$ cat config.mk
export PLATFORM = ihp-sg13g2
export DESIGN_NAME = kamus_l1d
export DESIGN_NICKNAME = d
export VERILOG_FILES = /design/src/rtl/kamus_pkg.sv /design/src/rtl/kamus_l1d_data_array.sv /design/src/rtl/kamus_l1d.sv
export SDC_FILE = /design/constraint.sdc
export NUM_CORES = 2
export LEC_CHECK = 0
export BUFFER_PORTS_ARGS = -buffer_cell sg13g2_buf_2
export CORE_UTILIZATION = 50
export DETAILED_ROUTE_END_ITERATION = 8
export GPL_ROUTABILITY_DRIVEN = 0
export PLACE_DENSITY = 0.69
export SLEW_MARGIN = 20
export SYNTH_ARGS = -nofsm -noshare
export SYNTH_HDL_FRONTEND = slang
export SYNTH_HIERARCHICAL = 1
export SYNTH_SLANG_ARGS = --single-unit
$ cat constraint.sdc
create_clock -name clk_i -period 3.55 [get_ports clk_i]
set_input_delay 0.5325 -clock clk_i [delete_from_list [all_inputs] [get_ports clk_i]]
set_output_delay 0.5325 -clock clk_i [all_outputs]
set_load 0.01 [all_outputs]
$ cat src/rtl/kamus_pkg.sv
// kamus_pkg: shared L1D geometry constants and the cache controller state encoding.
package kamus_pkg;
  localparam int L1D_NUM_LINES      = 16;
  localparam int L1D_WORDS_PER_LINE = 4;
  localparam int L1D_TAG_W          = 24;
  typedef enum logic [1:0] {IDLE, REFILL_REQ, REFILL_RSP, WRITE} l1d_state_e;
endpackage

$ cat src/rtl/kamus_l1d_data_array.sv
// kamus_l1d_data_array: byte-enabled word storage, combinational read, synchronous write.
module kamus_l1d_data_array #(
  parameter int AW = 6
) (
  input  logic          clk_i,
  input  logic          we_i,
  input  logic [AW-1:0] waddr_i,
  input  logic [31:0]   wdata_i,
  input  logic [3:0]    be_i,
  input  logic [AW-1:0] raddr_i,
  output logic [31:0]   rdata_o
);
  localparam int DEPTH = 2 ** AW;
  logic [31:0] mem_q [DEPTH];
  always_ff @(posedge clk_i) begin
    if (we_i) begin
      for (int b = 0; b < 4; b++) begin
        if (be_i[b]) mem_q[waddr_i][8*b +: 8] <= wdata_i[8*b +: 8];
      end
    end
  end
  assign rdata_o = mem_q[raddr_i];
endmodule

$ cat src/rtl/kamus_l1d.sv
// kamus_l1d: direct-mapped, write-through, no-write-allocate L1 data cache.
// Load hits return in the same cycle; misses refill the whole line one beat at a time.
module kamus_l1d
  import kamus_pkg::*;
#(
  parameter int NUM_LINES      = L1D_NUM_LINES,
  parameter int WORDS_PER_LINE = L1D_WORDS_PER_LINE
) (
  input  logic        clk_i,
  input  logic        rst_ni,
  input  logic        l1d_req_i,
  input  logic        l1d_wr_en_i,
  input  logic [31:0] l1d_addr_i,
  input  logic [31:0] l1d_wr_data_i,
  input  logic [3:0]  l1d_be_i,
  input  logic        l1d_flush_i,
  output logic [31:0] l1d_rd_data_o,
  output logic        l1d_ready_o,
  output logic        mem_req_o,
  output logic        mem_we_o,
  output logic [31:0] mem_addr_o,
  output logic [31:0] mem_wdata_o,
  output logic [3:0]  mem_be_o,
  input  logic        mem_gnt_i,
  input  logic        mem_rvalid_i,
  input  logic [31:0] mem_rdata_i
);
  localparam int IDX_W = $clog2(NUM_LINES);
  localparam int WRD_W = $clog2(WORDS_PER_LINE);
  localparam int OFF_W = WRD_W + 2;
  localparam int TAG_W = 32 - OFF_W - IDX_W;

  l1d_state_e           state_q, state_d;
  logic [WRD_W-1:0]     beat_q, beat_d;
  logic [NUM_LINES-1:0] valid_q, valid_d;
  logic [TAG_W-1:0]     tag_q [NUM_LINES];
  logic                 tag_we;
  logic                 arr_we;
  logic [IDX_W+WRD_W-1:0] arr_waddr;
  logic [31:0]          arr_wdata, arr_rdata;
  logic [3:0]           arr_be;

  logic [IDX_W-1:0] idx;
  logic [WRD_W-1:0] wrd;
  logic [TAG_W-1:0] tag;
  logic             hit;

  assign idx = l1d_addr_i[OFF_W +: IDX_W];
  assign wrd = l1d_addr_i[2 +: WRD_W];
  assign tag = l1d_addr_i[31 -: TAG_W];
  assign hit = valid_q[idx] && (tag_q[idx] == tag);

  kamus_l1d_data_array #(.AW(IDX_W + WRD_W)) u_data (
    .clk_i   (clk_i),
    .we_i    (arr_we),
    .waddr_i (arr_waddr),
    .wdata_i (arr_wdata),
    .be_i    (arr_be),
    .raddr_i ({idx, wrd}),
    .rdata_o (arr_rdata)
  );

  always_comb begin
    state_d       = state_q;
    beat_d        = beat_q;
    valid_d       = valid_q;
    tag_we        = 1'b0;
    arr_we        = 1'b0;
    arr_waddr     = {idx, wrd};
    arr_wdata     = l1d_wr_data_i;
    arr_be        = l1d_be_i;
    l1d_ready_o   = 1'b0;
    l1d_rd_data_o = '0;
    mem_req_o     = 1'b0;
    mem_we_o      = 1'b0;
    mem_addr_o    = l1d_addr_i;
    mem_wdata_o   = l1d_wr_data_i;
    mem_be_o      = l1d_be_i;
    case (state_q)
      IDLE: begin
        if (l1d_flush_i) valid_d = '0;
        else if (!l1d_req_i) l1d_ready_o = 1'b1;
        else if (l1d_wr_en_i) state_d = WRITE;
        else if (hit) begin
          l1d_ready_o   = 1'b1;
          l1d_rd_data_o = arr_rdata;
        end else begin
          valid_d[idx] = 1'b0;
          state_d      = REFILL_REQ;
        end
      end
      REFILL_REQ: begin
        mem_req_o  = 1'b1;
        mem_addr_o = {l1d_addr_i[31:OFF_W], beat_q, 2'b00};
        mem_be_o   = 4'hF;
        state_d    = mem_gnt_i ? REFILL_RSP : REFILL_REQ;
      end
      REFILL_RSP: begin
        if (mem_rvalid_i) begin
          arr_we    = 1'b1;
          arr_waddr = {idx, beat_q};
          arr_wdata = mem_rdata_i;
          arr_be    = 4'hF;
          beat_d    = beat_q + 1'b1;
          state_d   = (&beat_q) ? IDLE : REFILL_REQ;
          if (&beat_q) begin
            valid_d[idx] = 1'b1;
            tag_we       = 1'b1;
          end
        end
      end
      WRITE: begin
        mem_req_o   = 1'b1;
        mem_we_o    = 1'b1;
        l1d_ready_o = mem_gnt_i;
        arr_we      = mem_gnt_i && hit;
        state_d     = mem_gnt_i ? IDLE : WRITE;
      end
    endcase
  end

  always_ff @(posedge clk_i or negedge rst_ni) begin
    if (!rst_ni) begin
      state_q <= IDLE;
      beat_q  <= '0;
      valid_q <= '0;
    end else begin
      state_q <= state_d;
      beat_q  <= beat_d;
      valid_q <= valid_d;
    end
  end

  // Tags need no reset: a line is only trusted once its valid bit is set.
  always_ff @(posedge clk_i) begin
    if (tag_we) tag_q[idx] <= tag;
  end
endmodule

==> out/results.md <==
## Run status
• run status: complete, but fails checks
• violations in the final reports: fanout limit

## Synthesis
• Post-Syn Area: 214,000 um2
• Area contributors post-synth: sg13g2_dfrbpq_1, sg13g2_mux2_1, sg13g2_mux4_1
• most used flip-flop cell after synthesis: sg13g2_dfrbpq_1
• cell count after synthesis: 7,860
• sequential cell area fraction in the yosys report: 56.0%
• synth unique cells: 39
• cell with the most instances after synthesis: sg13g2_mux2_1
• syn avg cell area: 27.3 um2
• area share of the largest cell type after synthesis: 56.0%
• commonest cells in the synthesized netlist: sg13g2_mux2_1, sg13g2_dfrbpq_1, sg13g2_mux4_1
• largest area contributor in the netlist: sg13g2_dfrbpq_1
• register bit count reported by yosys: 2,452
• count of yosys warnings during synthesis: 4

## Global route
• maximum number of pins on one net before global-route repair: 17
• number of global-route vias before repair: 77,100
• antenna violations before repair: 6
• GRT Util Overall: 12.1%
• wire length of the first global-routing pass: 659 mm
• remaining global-route overflow: 0

## Clocking
• clock tree from TritonCTS: built
• Clock Root Buffer: sg13g2_buf_16
• clock-pin slew reported for the worst setup and hold paths after clock tree synthesis: 20 ps
• number of sinks driven by the clock tree: 2,452
• number of H-tree levels: 6
• clock buffer depth: 4
• number of buffers added by the clock tree synthesis step: 388
• clock latency of the later-clocked register in the worst-skew pair: 480 ps

## Worst setup path
• worst endpoint data arrival time: 2870 ps
• CP max-delay cell: sg13g2_buf_1
• classification of the worst setup path: in -> out
• slack of the worst reg-to-reg path: 600 ps
• critical path required time: 3020 ps
• RR Endpoint: u_data/mem_q[17][26]$_DFFE_PP_
• nature of the critical path startpoint: input port
• Worst Reg-to-Reg Cells: 17
• crit path capture type: primary output
• cell type with the highest occurrence count on the critical path: sg13g2_buf_1
• Worst Path Max Fanout: 8
• critical path cell sequence: buf_2 > buf_4 > buf_1 > buf_1 > buf_1 > nor2_1 > buf_2 > a221oi_1 > buf_1 > a21oi_1 > nor3_1 > and2_1 > buf_2
• Critical R2R Launch: tag_q[7][21]$_DFFE_PP_
• Largest delay share family, worst path: buffers and inverters
• buffering stage count on the worst path with inverters included: 8
• delay of the slowest cell on the worst path: 260 ps

## Finish
• number of fill cells: 19,500
• post-synthesis to final-layout area growth: 19.9%
• share of post-route cells with drive strength above 1: 11.6%
• core occupancy in the finished layout: 60.4%
• post-layout instance count excluding filler cells: 11,300
• net total in the final layout: 11,400

## Die
• Placement Rows: 172
• count of inserted tapcells: 0
• starting density of the core: 50.4%
• die area: 476,000 um2
• die height: 690 um
• horizontal extent of the die: 690 um
• I/O pins: 210
• area of the core: 425,000 um2

## Detailed routing
• total number of vias: 70,700
• via-per-instance ratio: 6.28
• Metal4 routed wirelength: 10.1 mm
• post-DR wirelength/cell: 40.8 um
• number of search-and-repair iterations in the first detailed-routing pass: 5
• Detail Route Antenna Nets: 0
• DRC marker count from the first detailed-route iteration: 3,670
• Routed Wire Length: 459 mm
• Metal3 wire len: 205 mm
• wire length on Metal2: 243 mm
• residual DRC count: 0

## Placed design
• number of I/O port buffers: 209
• HPWL Detailed: 344 mm
• Placed Instances: 10,900

## Timing
• final number of setup-violating endpoints: 0
• actual slew at the worst max-slew pin: 711 ps
• final number of max-transition violations: 0
• Tmin final: 3410 ps
• setup repair after global routing missed its margin: yes
• largest clock skew in the final design: 23.7 ps
• period utilisation layout: 95.9%
• max frequency: 0.294 GHz
• total negative setup slack: 0 ps
• Max-Slew Margin vs Limit: 71.7%
• max-fanout violation count: 1
• number of endpoints with negative hold slack in the final report: 0

## Power and ir drop
• power per unit of standard cell area: 292 nW/um2
• IR drop worst, VDD: 9070 uV
• post-layout total power: 75.1 mW
• Leakage Power: 12,500 nW

## Flow run
• number of maximum-capacitance constraint violations: 0

## Hold path
• Hold Startpoint: mem_gnt_i
• worst hold path class: in -> reg
• hold-critical path endpoint: state_q[0]$_DFFE_PN0P_
• count of cells along the worst hold path: 3

## layout make-up
type	instances	area (um2)	share of cell area, %
diodes	3	16.3	0.00635
clock buffers	402	18200	7.09
clock inverters	1	5.44	0.00212
inverters	22	134	0.0522
multi-input cells	4358	82100	31.9
flip-flops and latches	2452	120000	46.7
tie cells	2432	17700	6.87
repair buffers	1597	18800	7.30
## layer usage
metal,vias to the layer above,part of all wire (%),track usage [%]
Metal2,34000,53,28.9
Metal5,-,0.12,0.0411
Metal4,29,2.2,0.230
Metal3,1094,45,19.8
Metal1,35600,-,-
## kinds of logic (layout without fill, tap and decap cells)
kind of cell	count (synthesis)	in the layout	synth area share (%)
other	2	2435	0.00677
muxes	3243	3243	33.5
xor gates and xnor gates	28	28	0.190
buffers and inverters	1048	2022	5.68
and+or+nand+nor	786	786	3.16
AOI/OAI and AO/OA	301	301	1.41
DFF	2452	2452	56.0
## state kept, by name, indices dropped and copies added (netlist names)
signal and cells:
tag_q 384, beat_q 2, valid_q 16, u_data/mem_q 2048, state_q 2
## metrics by stage
stage / hold WS, ps / area (um2) / setup slack [ps]
2_1_floorplan: 272 / 232000 / 756
3_3_place_gp: 294 / 239000 / -311
3_5_place_dp: 302 / 239000 / -302
4_1_cts: 98.6 / 257000 / 7.01
5_1_grt: 109 / 257000 / -10.1
6_report: 304 / 257000 / 144
## cells in the final DEF (no fill, tap or decap), types with 72 or more instances in the layout
master and n:
sg13g2_mux2_1 2592, sg13g2_dfrbpq_1 2452, sg13g2_tiehi 2432, sg13g2_buf_1 743
sg13g2_mux4_1 651, sg13g2_buf_2 423, sg13g2_buf_16 407, sg13g2_buf_8 343
sg13g2_nor2_1 221, sg13g2_nand2_1 140, sg13g2_nor3_1 117, sg13g2_o21ai_1 105
sg13g2_a21oi_1 99, sg13g2_nand2b_1 85, sg13g2_buf_4 83, sg13g2_and2_1 72
## power breakdown
| group | total [mW] | switching [mW] | internal, mW |
|---|---|---|---|
| clock | 25.0 | 8.52 | 16.5 |
| combinational | 7.23 | 3.44 | 3.79 |
| sequential | 42.9 | 1.08 | 41.8 |
## worst max-delay path by stage
stage,start,endpoint,slack [ps],cells past startpoint
2_1_floorplan,l1d_addr_i[5],u_data/mem_q[19][16]$_DFFE_PP_,760,18
3_3_place_gp,l1d_addr_i[5],u_data/mem_q[17][26]$_DFFE_PP_,-310,20
3_5_place_dp,l1d_addr_i[5],u_data/mem_q[17][26]$_DFFE_PP_,-300,20
4_1_cts,l1d_addr_i[4],l1d_rd_data_o[26],7,17
5_1_grt,l1d_addr_i[5],l1d_rd_data_o[16],-10,16
6_report,l1d_addr_i[7],l1d_rd_data_o[6],140,13
## timing repair
item | in CTS | in global routing
pin swaps | 1 | 3
hold buffers | 0 | 0
gates resized for setup | 13 | 19
setup endpoints to repair | 27 | 31
cloned | 0 | 0
setup buffers | 1 | 1
## tightest hold or removal path: stages
cell            delay [ps]
sg13g2_buf_2            70
sg13g2_a21oi_1          60
sg13g2_a21o_1           80
No activity file was read; power rests on OpenSTA's default activity.
